**config.mk**
```make
export PLATFORM = asap7
export DESIGN_NAME = datamover_cmd_sched
export DESIGN_NICKNAME = d
export VERILOG_FILES = /design/src/rtl/dm_sched_pkg.sv /design/src/rtl/dm_sched_fifo.sv /design/src/rtl/datamover_cmd_sched.sv
export SDC_FILE = /design/constraint.sdc
export NUM_CORES = 1
export LEC_CHECK = 0
export BUFFER_PORTS_ARGS = -buffer_cell BUFx2_ASAP7_75t_R
export CORE_ASPECT_RATIO = 1.2
export CORE_MARGIN = 1
export CORE_UTILIZATION = 58
export CORNER = BC
export CTS_BUF_LIST = BUFx4_ASAP7_75t_R
export CTS_CLUSTER_SIZE = 10
export DETAILED_ROUTE_END_ITERATION = 7
export GPL_TIMING_DRIVEN = 1
export PLACE_DENSITY = 0.89
export SLEW_MARGIN = 20
export SYNTH_ARGS = -nofsm -noshare
export SYNTH_HDL_FRONTEND = slang
export SYNTH_SLANG_ARGS = --single-unit
```
**constraint.sdc**
```tcl
# times in ps, capacitances in fF
create_clock -name clk -period 670 [get_ports clk]
set_input_delay 134 -clock clk [delete_from_list [all_inputs] [get_ports clk]]
set_output_delay 134 -clock clk [all_outputs]
set_load 1 [all_outputs]
```
**src/rtl/dm_sched_pkg.sv**
```systemverilog
// Shared constants, types and helpers for the DataMover command scheduler.
// Holds command/status field positions and the outstanding-entry layout.
package dm_sched_pkg;

  localparam int CMD_W         = 72;
  localparam int CMD_BTT_LSB   = 0;
  localparam int CMD_BTT_W     = 23;
  localparam int CMD_TYPE_BIT  = 23;
  localparam int CMD_EOF_BIT   = 30;
  localparam int CMD_SADDR_LSB = 32;
  localparam int CMD_TAG_LSB   = 64;

  localparam int STS_TAG_LSB    = 0;
  localparam int STS_INTERR_BIT = 4;
  localparam int STS_DECERR_BIT = 5;
  localparam int STS_SLVERR_BIT = 6;
  localparam int STS_OKAY_BIT   = 7;

  localparam logic [7:0] STS_LOCAL_ZERO_BTT = 8'h10;

  localparam int ID_W_MAX = 4;

  typedef enum logic {
    S_IDLE  = 1'b0,
    S_ISSUE = 1'b1
  } arb_state_e;

  // Outstanding entry: lcl marks a zero-length request answered locally.
  typedef struct packed {
    logic                lcl;
    logic [ID_W_MAX-1:0] id;
  } ent_t;

  function automatic logic [CMD_W-1:0] mk_cmd(
    input logic [31:0] addr,
    input logic [22:0] btt,
    input logic [3:0]  tag
  );
    logic [CMD_W-1:0] c;
    c = '0;
    c[CMD_BTT_LSB +: CMD_BTT_W] = btt;
    c[CMD_TYPE_BIT]             = 1'b1;
    c[CMD_EOF_BIT]              = 1'b1;
    c[CMD_SADDR_LSB +: 32]      = addr;
    c[CMD_TAG_LSB +: 4]         = tag;
    return c;
  endfunction

endpackage

```
**src/rtl/dm_sched_fifo.sv**
```systemverilog
// In-order tracker of issued commands: synchronous FIFO with count.
// DEPTH must be a power of two so pointers wrap naturally.
module dm_sched_fifo #(
  parameter  int W     = 5,
  parameter  int DEPTH = 8,
  localparam int AW    = $clog2(DEPTH)
) (
  input  logic         clk,
  input  logic         aresetn,
  input  logic         push_i,
  input  logic         pop_i,
  input  logic [W-1:0] din_i,
  output logic [W-1:0] dout_o,
  output logic         full_o,
  output logic         empty_o,
  output logic [AW:0]  count_o
);

  logic [W-1:0] mem_q [DEPTH];
  logic [AW-1:0] wr_q, wr_d;
  logic [AW-1:0] rd_q, rd_d;
  logic [AW:0]   count_q, count_d;
  logic          do_push, do_pop;

  assign full_o  = count_q[AW];
  assign empty_o = (count_q == '0);
  assign count_o = count_q;
  assign dout_o  = mem_q[rd_q];
  assign do_push = push_i & ~full_o;
  assign do_pop  = pop_i & ~empty_o;

  // Pointer and occupancy next-state.
  always_comb begin
    wr_d    = do_push ? wr_q + 1'b1 : wr_q;
    rd_d    = do_pop ? rd_q + 1'b1 : rd_q;
    count_d = count_q;
    if (do_push && !do_pop)
      count_d = count_q + 1'b1;
    else if (!do_push && do_pop)
      count_d = count_q - 1'b1;
  end

  // Pointer and occupancy registers.
  always_ff @(posedge clk) begin
    if (!aresetn) begin
      wr_q    <= '0;
      rd_q    <= '0;
      count_q <= '0;
    end else begin
      wr_q    <= wr_d;
      rd_q    <= rd_d;
      count_q <= count_d;
    end
  end

  // Entry storage; contents are don't-care while empty.
  always_ff @(posedge clk) begin
    if (do_push)
      mem_q[wr_q] <= din_i;
  end

endmodule

```
**src/rtl/datamover_cmd_sched.sv**
```systemverilog
// Round-robin sharing of one DataMover cmd/status pair among requesters.
// Optional: define DM_SCHED_TAG_CHECK_EN to flag status tag mismatches.
module datamover_cmd_sched
  import dm_sched_pkg::*;
#(
  parameter  int NUM_REQ = 4,
  parameter  int MAX_OUT = 8,
  parameter  int IDW     = 4,
  localparam int CW      = $clog2(MAX_OUT) + 1
) (
  input  logic                  clk,
  input  logic                  aresetn,
  input  logic [NUM_REQ-1:0]    req_valid,
  output logic [NUM_REQ-1:0]    req_ready,
  input  logic [32*NUM_REQ-1:0] req_addr,
  input  logic [23*NUM_REQ-1:0] req_btt,
  output logic [NUM_REQ-1:0]    req_sts_valid,
  input  logic [NUM_REQ-1:0]    req_sts_ready,
  output logic [7:0]            req_sts_data,
  output logic                  m_axis_cmd_tvalid,
  input  logic                  m_axis_cmd_tready,
  output logic [71:0]           m_axis_cmd_tdata,
  input  logic                  s_axis_sts_tvalid,
  output logic                  s_axis_sts_tready,
  input  logic [7:0]            s_axis_sts_tdata,
  output logic [CW-1:0]         outstanding,
  output logic [2:0]            err_sticky,
  input  logic                  err_clr
);

  arb_state_e          state_q, state_d;
  logic [IDW-1:0]      rr_q, rr_d;
  logic [IDW-1:0]      gnt_id, hi_id, lo_id;
  logic                hi_f, lo_f, gnt_found, grant;
  logic [ID_W_MAX-1:0] gnt_tag;
  logic [CMD_W-1:0]    cmd_q, cmd_d;
  logic [31:0]         sel_addr;
  logic [22:0]         sel_btt;
  logic                btt_nz;
  ent_t                push_ent, head;
  logic [$bits(ent_t)-1:0] fifo_dout;
  logic                fifo_full, fifo_empty, pop;
  logic [2:0]          err_q, err_d;
  logic                dm_hs, spurious, tag_err;

  dm_sched_fifo #(
    .W     ($bits(ent_t)),
    .DEPTH (MAX_OUT)
  ) u_fifo (
    .clk     (clk),
    .aresetn (aresetn),
    .push_i  (grant),
    .pop_i   (pop),
    .din_i   (push_ent),
    .dout_o  (fifo_dout),
    .full_o  (fifo_full),
    .empty_o (fifo_empty),
    .count_o (outstanding)
  );

  assign head       = ent_t'(fifo_dout);
  assign err_sticky = err_q;

  // Round-robin pick: lowest valid at/above rr_q, else lowest below it.
  always_comb begin
    hi_f  = 1'b0;
    lo_f  = 1'b0;
    hi_id = '0;
    lo_id = '0;
    for (int i = NUM_REQ - 1; i >= 0; i--) begin
      if (req_valid[i]) begin
        if (IDW'(i) >= rr_q) begin
          hi_f  = 1'b1;
          hi_id = IDW'(i);
        end else begin
          lo_f  = 1'b1;
          lo_id = IDW'(i);
        end
      end
    end
    gnt_found = hi_f | lo_f;
    gnt_id    = hi_f ? hi_id : lo_id;
  end

  // Winner's address/length, pointer advance and command build.
  always_comb begin
    sel_addr = '0;
    sel_btt  = '0;
    for (int i = 0; i < NUM_REQ; i++) begin
      if (gnt_id == IDW'(i)) begin
        sel_addr = req_addr[32*i +: 32];
        sel_btt  = req_btt[23*i +: 23];
      end
    end
    btt_nz       = |sel_btt;
    grant        = aresetn & (state_q == S_IDLE) & gnt_found & ~fifo_full;
    gnt_tag      = '0;
    gnt_tag[IDW-1:0] = gnt_id;
    push_ent.lcl = ~btt_nz;
    push_ent.id  = gnt_tag;
    rr_d         = rr_q;
    if (grant)
      rr_d = (gnt_id == IDW'(NUM_REQ - 1)) ? '0 : gnt_id + 1'b1;
    cmd_d = cmd_q;
    if (grant && btt_nz)
      cmd_d = mk_cmd(sel_addr, sel_btt, gnt_tag);
  end

  // Arbiter state register.
  always_ff @(posedge clk) begin
    if (!aresetn)
      state_q <= S_IDLE;
    else
      state_q <= state_d;
  end

  // Arbiter next state: hold the command until the DataMover takes it.
  always_comb begin
    state_d = state_q;
    unique case (state_q)
      S_IDLE:  if (grant && btt_nz) state_d = S_ISSUE;
      S_ISSUE: if (m_axis_cmd_tready) state_d = S_IDLE;
    endcase
  end

  // Arbiter outputs.
  always_comb begin
    m_axis_cmd_tvalid = (state_q == S_ISSUE);
    m_axis_cmd_tdata  = cmd_q;
    req_ready         = '0;
    for (int i = 0; i < NUM_REQ; i++)
      if (grant && gnt_id == IDW'(i))
        req_ready[i] = 1'b1;
  end

  // Datapath registers: RR pointer, command word, sticky errors.
  always_ff @(posedge clk) begin
    if (!aresetn) begin
      rr_q  <= '0;
      cmd_q <= '0;
      err_q <= '0;
    end else begin
      rr_q  <= rr_d;
      cmd_q <= cmd_d;
      err_q <= err_d;
    end
  end

  // Status routing from the FIFO head; empty FIFO swallows status.
  always_comb begin
    req_sts_valid     = '0;
    req_sts_data      = '0;
    s_axis_sts_tready = 1'b0;
    pop               = 1'b0;
    dm_hs             = 1'b0;
    spurious          = 1'b0;
    if (aresetn) begin
      if (fifo_empty) begin
        s_axis_sts_tready = 1'b1;
        dm_hs             = s_axis_sts_tvalid;
        spurious          = s_axis_sts_tvalid;
      end else if (!head.lcl) begin
        req_sts_data = s_axis_sts_tdata;
        for (int i = 0; i < NUM_REQ; i++) begin
          if (head.id == 4'(i)) begin
            req_sts_valid[i]  = s_axis_sts_tvalid;
            s_axis_sts_tready = req_sts_ready[i];
          end
        end
        dm_hs = s_axis_sts_tvalid & s_axis_sts_tready;
        pop   = dm_hs;
      end else begin
        req_sts_data = STS_LOCAL_ZERO_BTT | {4'b0, head.id};
        for (int i = 0; i < NUM_REQ; i++) begin
          if (head.id == 4'(i)) begin
            req_sts_valid[i] = 1'b1;
            pop              = req_sts_ready[i];
          end
        end
      end
    end
  end

`ifdef DM_SCHED_TAG_CHECK_EN
  assign tag_err = dm_hs & ~fifo_empty &
                   (s_axis_sts_tdata[STS_TAG_LSB +: 4] != head.id);
`else
  assign tag_err = 1'b0;
`endif

  // Sticky errors: a new error in the clear cycle still sets.
  always_comb begin
    err_d    = err_clr ? 3'b000 : err_q;
    err_d[0] = err_d[0] | spurious;
    err_d[1] = err_d[1] | (dm_hs & ~s_axis_sts_tdata[STS_OKAY_BIT]);
    err_d[2] = err_d[2] | tag_err;
  end

endmodule

```
Word level (Yosys, flattened, before mapping)

Memories as Yosys holds them, arrays and structs flattened. A register that Yosys moved wholly into a read port is not among the register bits.
Index checks and enable logic that the tools add are counted.

Flip-flop bits (word level): 78
RAM bits: 40
Bits of input ports: 241
Output and inout port bits: 97
Memories kept: 1

Memory list:

| name         | depth | bits a word | read ports | clocked after Yosys merged registers in | write ports | line                | source |
|---|---|---|---|---|---|---|---|
| u_fifo.mem_q | 8     | 5           | 1          | 1                                       | 1           | dm_sched_fifo.sv:19 | `logic [W-1:0] mem_q [DEPTH];` |

Add/sub/neg operators: 5
$lt $le $gt $ge: 4
Equality and inequality tests: 6
Muxes and demuxes: 88
Bitwise logic cells: 15
Reductions and logical operators: 14

Operators with widths:

| operator                                            | number |
|---|---|
| 2-to-1 mux 32 bit                                   | 4 |
| 2-to-1 mux 23 bit                                   | 4 |
| 2-to-1 mux 4 bit                                    | 21 |
| 2-to-1 mux 1 bit                                    | 50 |
| 2-to-1 mux 8 bit                                    | 3 |
| OR reduction 23 bit                                 | 1 |
| equality test 4 x 2 -> 1 bit, second input constant | 4 |
| zero test 4 bit                                     | 3 |
| adder 4 x 1 -> 4 bit, second input constant         | 2 |
| equality test 4 x 1 -> 1 bit, second input constant | 2 |
| >= comparator 1 x 4 -> 1 bit, first input constant  | 2 |
| >= comparator 2 x 4 -> 1 bit, first input constant  | 2 |
| AND 1 bit                                           | 7 |
| logical AND 1 bit                                   | 7 |
| adder 3 x 1 -> 3 bit, second input constant         | 2 |
| 2-to-1 mux 2 bit                                    | 3 |
| 2-to-1 mux 3 bit                                    | 2 |
| NOT 1 bit                                           | 5 |
| subtractor 4 x 1 -> 4 bit, second input constant    | 1 |
| bitwise OR 1 bit                                    | 3 |
| zero test 1 bit                                     | 2 |
| case mux 1 bit (2 select lines)                     | 1 |
| nonzero test 2 bit                                  | 1 |

Logic depth before layout (Yosys ltp)

Gate-level depths: netlist (run 1).

Depth in word-level cells: 19
Mapped depth: 14

Modules after synthesis

A second synthesis (run 1) with hierarchy kept.

Cell total of the unflattened synthesis: 1,247
Area, all modules: 143.817 um^2

Modules (own cells, without submodules):

| module              | instances | cells an instance | area each (um^2) | sequential area each (um^2) |
|---|---|---|---|---|
| datamover_cmd_sched | 1         | 965               | 107.907          | 18.371 |
| dm_sched_fifo       | 1         | 282               | 35.911           | 15.455 |

Worst setup path before layout (run 1)

OpenSTA, ideal clock, no wires.

Path type: in2out
Start point: in req_valid[0]
End point: out req_ready[1]
Arrival: 313.1 ps
Data required time: 536.0 ps
Slack: 222.9 ps
Cell stages on the path: 8
Buffers on the path: 4
Path through: AND2x2 AO21x1 AOI221x1 BUFx3 BUFx2 BUFx2 BUFx2 AND3x1

Longest elaborated chain between the ends: 6
Elaborated cells between the ends (all ways): 11

Ends and longest elaborated chain:

| item                   | line                       | source |
|---|---|---|
| start: declaration     | datamover_cmd_sched.sv:13  | `input logic [NUM_REQ-1:0] req_valid,` |
| 2-to-1 mux 1 bit       | datamover_cmd_sched.sv:71  | `if (req_valid[i]) begin` |
| bitwise OR 1 bit       | datamover_cmd_sched.sv:81  | `gnt_found = hi_f \| lo_f;` |
| AND 1 bit (2 in a row) | datamover_cmd_sched.sv:96  | `grant = aresetn & (state_q == S_IDLE) & gnt_found & ~fifo_full;` |
| logical AND 1 bit *    | datamover_cmd_sched.sv:132 | `if (grant && gnt_id == IDW'(i))` |
| 2-to-1 mux 1 bit *     | datamover_cmd_sched.sv:132 |  |
| end: declaration       | datamover_cmd_sched.sv:14  | `output logic [NUM_REQ-1:0] req_ready,` |

Mark *: on every way between the ends. The rest lies on a longest branch, timed or not.

Final worst setup path (run 1)

Start point: in req_valid[0]
End point: out req_ready[0]

The elaborated chain is that of the path after synthesis.

==> run_results.csv, run 1 <==
group,metric,value,unit
run_status,status,"completed",
timing,fmax,1810,MHz
cells_and_area,final_common_cell,"BUFx2",
worst_setup_path,critPathTopFamily,"compound AO/OA/AOI/OAI gates",
timing,relSlewSlack,0.862,%
cells_and_area,finish.net_count,1626,
flow_run,drv_cap,0,
synthesis,synthCells,1162,
cells_and_area,postLayoutCellArea,153,µm²
synthesis,syn_area,133,µm²
cts,cts_buffer_depth,2,
worst_setup_path,crit_path_top_delay_cell,"AO221x2",
synthesis,yosysSeqAreaShare,21.9,%
pwr,pwr-share-comb,63.4,%
pwr,p_leak,0.0978,µW
synthesis,ys_top_cells_by_area,"DFFHQNx1, AND2x2, OA211x2",
floorplanning,initial_utilization,58.8,%
place,io_buffers,323,
cells_and_area,fillCellCount,1218,
timing,period_share,82.3,%
drt,wl_m4,522,µm
timing,fin_hold_ws,45.7,ps
synthesis,avgSynthCellArea,0.115,µm²
pwr,powerDensity,9440,nW/µm²
worst_setup_path,cpPeakStageDelay,79,ps
timing,final_max_slew_viol_count,0,
worst_setup_path,path_cells,"BUFx2, AND2x2, AO21x1, AO221x2, BUFx3, AND3x1, BUFx2",
synthesis,synthDominantCellAreaShare,21.9,%
drt,drc,0,
synthesis,yosysWarnings,1,
worst_setup_path,cp_data_required_time,536,ps
cts,clock_latency,50,ps
worst_setup_path,worstPathArrival,418,ps
timing,worst_pin_slew,317,ps
timing,rsz0062_at_grt,"no",
floorplanning,die_w,15.8,µm
global_route,overflow,0,
timing,hold_viol_final,0,
global_route,grt_usage,13.9,%
synthesis,yosysTopAreaCell,"DFFHQNx1",
timing,finClkSkew,3.05,ps
worst_setup_path,critPathCaptureType,"output port",
place,place_ws,136,ps
cts,cts-buffers-inserted,9,
pwr,p_sw,555,µW
worst_setup_path,crit_type,"in -> out",
pwr,ir_worst_vdd,3.59,mV
floorplanning,ioPinCount,338,
drt,initialDrtViolationCount,398,
global_route,grt_first_pass_wirelength,5400,µm
cts,clk_pin_slew_worst_paths,22,ps
drt,wl_m2,1080,µm
synthesis,synth_flop_cell,"DFFHQNx1",
timing,period_minus_slack,552,ps
pwr,power.share.switching,38.4,%
drt,ant_nets,0,
cells_and_area,area_delta_synth_final,14.9,%
timing,fin_ws,118,ps
pwr,seqPwrFrac,28.4,%
pwr,power.share.clock,8.2,%
cts,clockRootBuffer,"BUFx4",
worst_setup_path,crit_fanout,57,
global_route,grt_max_degree,117,
cells_and_area,layout_common_cells,"BUFx2, AND2x2, INVx1",
drt,wire_per_inst,2.32,µm
cts,clock-sinks,100,
synthesis,yosys_register_bits,100,
drt,drt-total-wl,3500,µm
drt,routed_via_density,8.11,
cells_and_area,final_util,67.5,%
floorplanning,core,227,µm²
cells_and_area,diodes,0,
synthesis,async_reset_ff_share,0,%
cts,cts-resized-gates,0,
hold_path,hold_class,"reg -> reg",
timing,finalSetupViolCount,0,
worst_setup_path,crit_top_cell,"BUFx2",
place,post_dp_cell_area,151,µm²
pwr,p_int,891,µW
place,gp_congestion,0.601,
synthesis,synth.distinct_cells,36,
floorplanning,dieArea,295,µm²
place,dp_hpwl,2550,µm
drt,first_pass_iters,4,
worst_setup_path,cp_num_buf_inv,3,
timing,fin_tns_setup,0,ps
drt,vias,12300,
worst_setup_path,startpoint_type,"input port",
cts,cts.htree.levels,3,
global_route,grt_pass1_vias,11400,
drt,dr_wl_m3,1660,µm
cts,postCtsSetupBuffers,0,
cts,cts_hold_buf,0,
floorplanning,die_height,18.6,µm
cts,cts_tree,"built",
cells_and_area,drive_gt1_share,54.8,%
floorplanning,rows,61,
cells in the mapped netlist, drive strengths merged, types with 3 or more instances:
library cell	n
OA211	93
AND2	153
OA21	102
AO21	59
OA31	47
OR3	86
AOI21	5
AND5	44
NAND2	20
OAI21	41
NOR2	23
AND4	27
INV	105
BUF	139
AO221	17
AOI211	3
AND3	32
DFFHQN	100
OR4	13
AO32	37
XNOR2	3
power by group through the flow:
stage	Clock, µW	Sequential, µW	Combinational (µW)
after floorplan	0	413	744
after global placement	0	420	890
after detailed placement	0	421	901
after CTS	118	411	903
after global routing	124	414	951
final	118	411	917
final timing paths:
| path | start | end | slack [ps] | cells after the start |
|---|---|---|---|---|
| worst min-delay path | u_fifo.mem_q[5][4] | u_fifo.mem_q[5][4] | 46 | 2 |
| worst max-delay path | req_valid[0] | req_ready[0] | 118 | 7 |
| worst min register to register | u_fifo.mem_q[5][4] | u_fifo.mem_q[5][4] | 46 | 2 |
| worst max register to register | rr_q[0] | m_axis_cmd_tdata[50] | 234 | 9 |
worst reg2reg max path, delay by kind of cell, from the launching register on:
kind            cells  stage delay, ps
simple gates        6             223
compound gates      2             109
flops               1              57
buf+inv             1              47
metrics by stage:
step,std cells,power [µW]
after global routing,1510,1490
final,1510,1450
after detailed placement,1494,1320
after CTS,1510,1430
after global placement,1494,1310
after floorplan,1175,1160
metal layers:
| metal | vias to the layer above | GRT usage, % | part of all wire (%) |
|---|---|---|---|
| M7 | - | 0 | 0 |
| M1 | 4671 | - | - |
| M2 | 6232 | 29.6 | 31 |
| M4 | 228 | 4.63 | 15 |
| M5 | 0 | 5.95 | 6.7 |
| M6 | 0 | 0 | 0 |
| M3 | 1122 | 27.8 | 48 |
flip-flops by register name, summed over array words and instances, names as in the netlist, named ones only:
name / count
rr_q: 2
u_fifo.rd_q: 3
m_axis_cmd_tdata: 58
u_fifo.wr_q: 3
u_fifo.mem_q: 24
m_axis_cmd_tvalid: 1
u_fifo.count_o: 4
err_sticky: 2
cells by family after synthesis:
kind of cell	Yosys count	synth area share, %
AO/OA/AOI/OAI	409	37.8
AND/OR/NAND/NOR	403	28.1
buffers and inverters	244	11.5
flip-flops	100	21.9
XOR/XNOR	3	0.361
adder cells (fa/ha/maj)	2	0.306
other	1	0.0328
area by class of cell:
cell class | instances | area, µm² | share of cell area, %
multi-input combinational | 817 | 88.8 | 58.0
sequential | 100 | 29.2 | 19.0
timing repair buffer | 336 | 24.7 | 16.2
inverter | 105 | 4.62 | 3.02
tap | 122 | 3.56 | 2.32
clock buffer | 9 | 0.919 | 0.600
clock inverter | 7 | 0.729 | 0.476
tie | 14 | 0.612 | 0.400
Power figures use the tool's default switching activity.
==> inputs of run 2 (changes only) <==
--- a/config.mk
+++ b/config.mk
@@ -5,16 +5,17 @@
 export SDC_FILE = /design/constraint.sdc
 export NUM_CORES = 1
 export LEC_CHECK = 0
+export ABC_AREA = 1
 export BUFFER_PORTS_ARGS = -buffer_cell BUFx2_ASAP7_75t_R
 export CORE_ASPECT_RATIO = 1.2
 export CORE_MARGIN = 1
-export CORE_UTILIZATION = 58
+export CORE_UTILIZATION = 51
 export CORNER = BC
 export CTS_BUF_LIST = BUFx4_ASAP7_75t_R
 export CTS_CLUSTER_SIZE = 10
 export DETAILED_ROUTE_END_ITERATION = 7
 export GPL_TIMING_DRIVEN = 1
-export PLACE_DENSITY = 0.89
+export PLACE_DENSITY = 0.84
 export SLEW_MARGIN = 20
 export SYNTH_ARGS = -nofsm -noshare
 export SYNTH_HDL_FRONTEND = slang
==> constraint.sdc (replaced) <==
# times in ps, capacitances in fF
create_clock -name clk -period 560 [get_ports clk]
set_input_delay 112 -clock clk [delete_from_list [all_inputs] [get_ports clk]]
set_output_delay 112 -clock clk [all_outputs]
set_load 1 [all_outputs]
==> run_results.csv, run 2 <==
group,metric,value,unit
floorplanning,rows,57,
cts,postCtsSetupBuffers,0,
timing,worst_pin_slew,213,ps
cells_and_area,final_common_cell,"BUFx2",
cells_and_area,layout_common_cells,"BUFx2, INVx1, NOR2x1",
timing,fin_hold_ws,39.1,ps
cts,cts.htree.levels,3,
worst_setup_path,path_cells,"BUFx2, INVx1, NOR2x1, NOR2x1, OAI21x1, BUFx3, INVx1, BUFx3, NOR2x1, BUFx3, AOI22x1, NAND2x1, NOR2x1, NAND3x1, OAI21x1, BUFx24, AND2x2, NOR2x1",
timing,hold_viol_final,0,
synthesis,yosysSeqAreaShare,27.9,%
floorplanning,die_w,15.1,µm
synthesis,syn_area,104,µm²
cts,cts_buffer_depth,2,
worst_setup_path,cp_data_required_time,599,ps
timing,rsz0062_at_grt,"no",
cts,clk_pin_slew_worst_paths,24,ps
synthesis,synth.distinct_cells,28,
floorplanning,dieArea,266,µm²
synthesis,yosysWarnings,1,
cells_and_area,area_delta_synth_final,23.5,%
worst_setup_path,critPathTopFamily,"buffers and inverters",
cts,cts-resized-gates,0,
global_route,grt_pass1_vias,8357,
place,gp_congestion,0.611,
synthesis,synthCells,914,
cells_and_area,drive_gt1_share,35.8,%
drt,drt-total-wl,2550,µm
synthesis,synthDominantCellAreaShare,27.9,%
floorplanning,die_height,17.7,µm
place,io_buffers,323,
cts,cts-buffers-inserted,9,
pwr,ir_worst_vdd,2.83,mV
place,dp_hpwl,2080,µm
cts,cts_hold_buf,0,
worst_setup_path,cp-startpoint,"req_valid[1]",
place,place_ws,62.0,ps
global_route,grt_max_degree,117,
global_route,grt_usage,11.4,%
worst_setup_path,cp_num_buf_inv,7,
floorplanning,core,200,µm²
timing,finClkSkew,6.04,ps
worst_setup_path,cp_num_cells,18,
cts,clock_latency,52,ps
drt,drc,0,
pwr,powerDensity,10700,nW/µm²
pwr,p_leak,0.0752,µW
timing,fin_tns_setup,0,ps
synthesis,yosysMostFrequentCell,"INVx1",
worst_setup_path,crit_type,"in -> reg",
cells_and_area,diodes,0,
worst_setup_path,reg2reg_to,"m_axis_cmd_tdata[58]",
drt,wire_per_inst,1.94,µm
cells_and_area,fillCellCount,1104,
hold_path,hold_class,"reg -> reg",
cts,clock-sinks,100,
worst_setup_path,rrSetupSlack,64,ps
cells_and_area,largest_reg_flops,58,
drt,routed_via_density,6.48,
global_route,grt_first_pass_wirelength,4000,µm
worst_setup_path,worstPathArrival,545,ps
timing,fmax,1970,MHz
worst_setup_path,startpoint_type,"input port",
drt,first_pass_iters,5,
timing,finalSetupViolCount,0,
floorplanning,ioPinCount,338,
synthesis,yosys_register_bits,100,
synthesis,avgSynthCellArea,0.114,µm²
floorplanning,initial_utilization,52.1,%
place,numPlacedInstances,1299,
worst_setup_path,crit_top_cell,"NOR2x1",
run_status,status,"completed",
synthesis,synth_flop_cell,"DFFHQNx1",
timing,final_max_slew_viol_count,0,
synthesis,synth_commonest_cells,"INVx1, NOR2x1, NAND2x1",
drt,ant_nets,0,
hold_path,whs_path_depth,1,
cells_and_area,fin_cells,1315,
worst_setup_path,r2r-start,"rr_q[1]",
worst_setup_path,crit_path_top_delay_cell,"AND2x2",
synthesis,ys_top_cells_by_area,"DFFHQNx1, NOR2x1, OAI21x1",
worst_setup_path,endpoint,"m_axis_cmd_tdata[58]",
timing,period_minus_slack,506,ps
timing,period_share,90.4,%
worst_setup_path,cpPeakStageDelay,45,ps
timing,fin_ws,53.6,ps
synthesis,async_reset_ff_share,0,%
drt,vias,8516,
cts,cts_tree,"built",
flow_run,drv_cap,0,
synthesis,yosysTopAreaCell,"DFFHQNx1",
global_route,overflow,0,
worst_setup_path,crit_fanout,116,
cts,clockRootBuffer,"BUFx4",
timing,relSlewSlack,33.4,%
drt,initialDrtViolationCount,276,
worst_setup_path,worstRegToRegCells,16,
cells_and_area,finish.net_count,1439,
worst_setup_path,critPathCaptureType,"flop",
## run 2: cell type report
cell class / instances / area [µm²] / share of cell area, %
Clock buffer: 9 / 0.919 / 0.712
Clock inverter: 7 / 0.933 / 0.723
Inverter: 140 / 6.12 / 4.75
Multi-Input combinational cell: 598 / 63.1 / 48.9
Sequential cell: 100 / 29.2 / 22.6
Tap cell: 114 / 3.32 / 2.58
Tie cell: 14 / 0.612 / 0.475
Timing Repair Buffer: 333 / 24.8 / 19.3
## run 2: logic make-up (layout without fill, tap and decap cells)
family	Yosys count	count (layout)	share of synthesized area (%)
compound gates	225	225	25.4
xor+xnor	1	1	0.154
fa+ha+maj	2	2	0.391
buf+inv	215	489	11.6
flops	100	100	27.9
other cells	1	14	0.0419
simple gates	370	370	34.5
## run 2: per-stage QoR
stage	instance area, µm²	power [µW]	utilization, %
floorplan	105	1080	-
global placement	127	1220	63.5
detailed placement	127	1230	63.5
CTS	129	1370	64.4
global route	129	1430	64.4
finish	129	1380	64.4
## run 2: how the worst min path moves through the flow
| stage | from | to | slack (ps) |
|---|---|---|---|
| global route | m_axis_cmd_tdata[30] | m_axis_cmd_tdata[30] | 41 |
| floorplan | m_axis_cmd_tdata[30] | m_axis_cmd_tdata[30] | 36 |
| CTS | m_axis_cmd_tdata[30] | m_axis_cmd_tdata[30] | 40 |
| detailed placement | m_axis_cmd_tdata[30] | m_axis_cmd_tdata[30] | 39 |
| global placement | m_axis_cmd_tdata[30] | m_axis_cmd_tdata[30] | 39 |
| finish | m_axis_cmd_tdata[30] | m_axis_cmd_tdata[30] | 39 |
## run 2: worst reg2reg max path: stages, from the launching register on
cell,delay [ps]
DFFHQNx1,56
OAI21x1,24
NAND2x2,13
OAI21x1,17
BUFx3,29
INVx1,15
BUFx3,42
NOR2x1,21
BUFx3,28
AOI22x1,31
NAND2x1,23
NOR2x1,16
NAND3x1,19
OAI21x1,13
BUFx24,27
AND2x2,101
NOR2x1,9
## run 2: where the power goes
part	leakage (µW)	switching, µW	internal [µW]
registers	0.0157	49.4	389
clock network	0.00126	104	49.3
logic	0.0582	424	360
total	0.0752	577	798
## run 2: metal layers
metal	track usage [%]	up-vias	wire length, µm
M6	0	0	0
M7	0	-	0
M2	23.0	4202	834
M3	22.5	628	1170
M1	-	3481	-
M5	5.05	0	180
M4	5.51	205	362
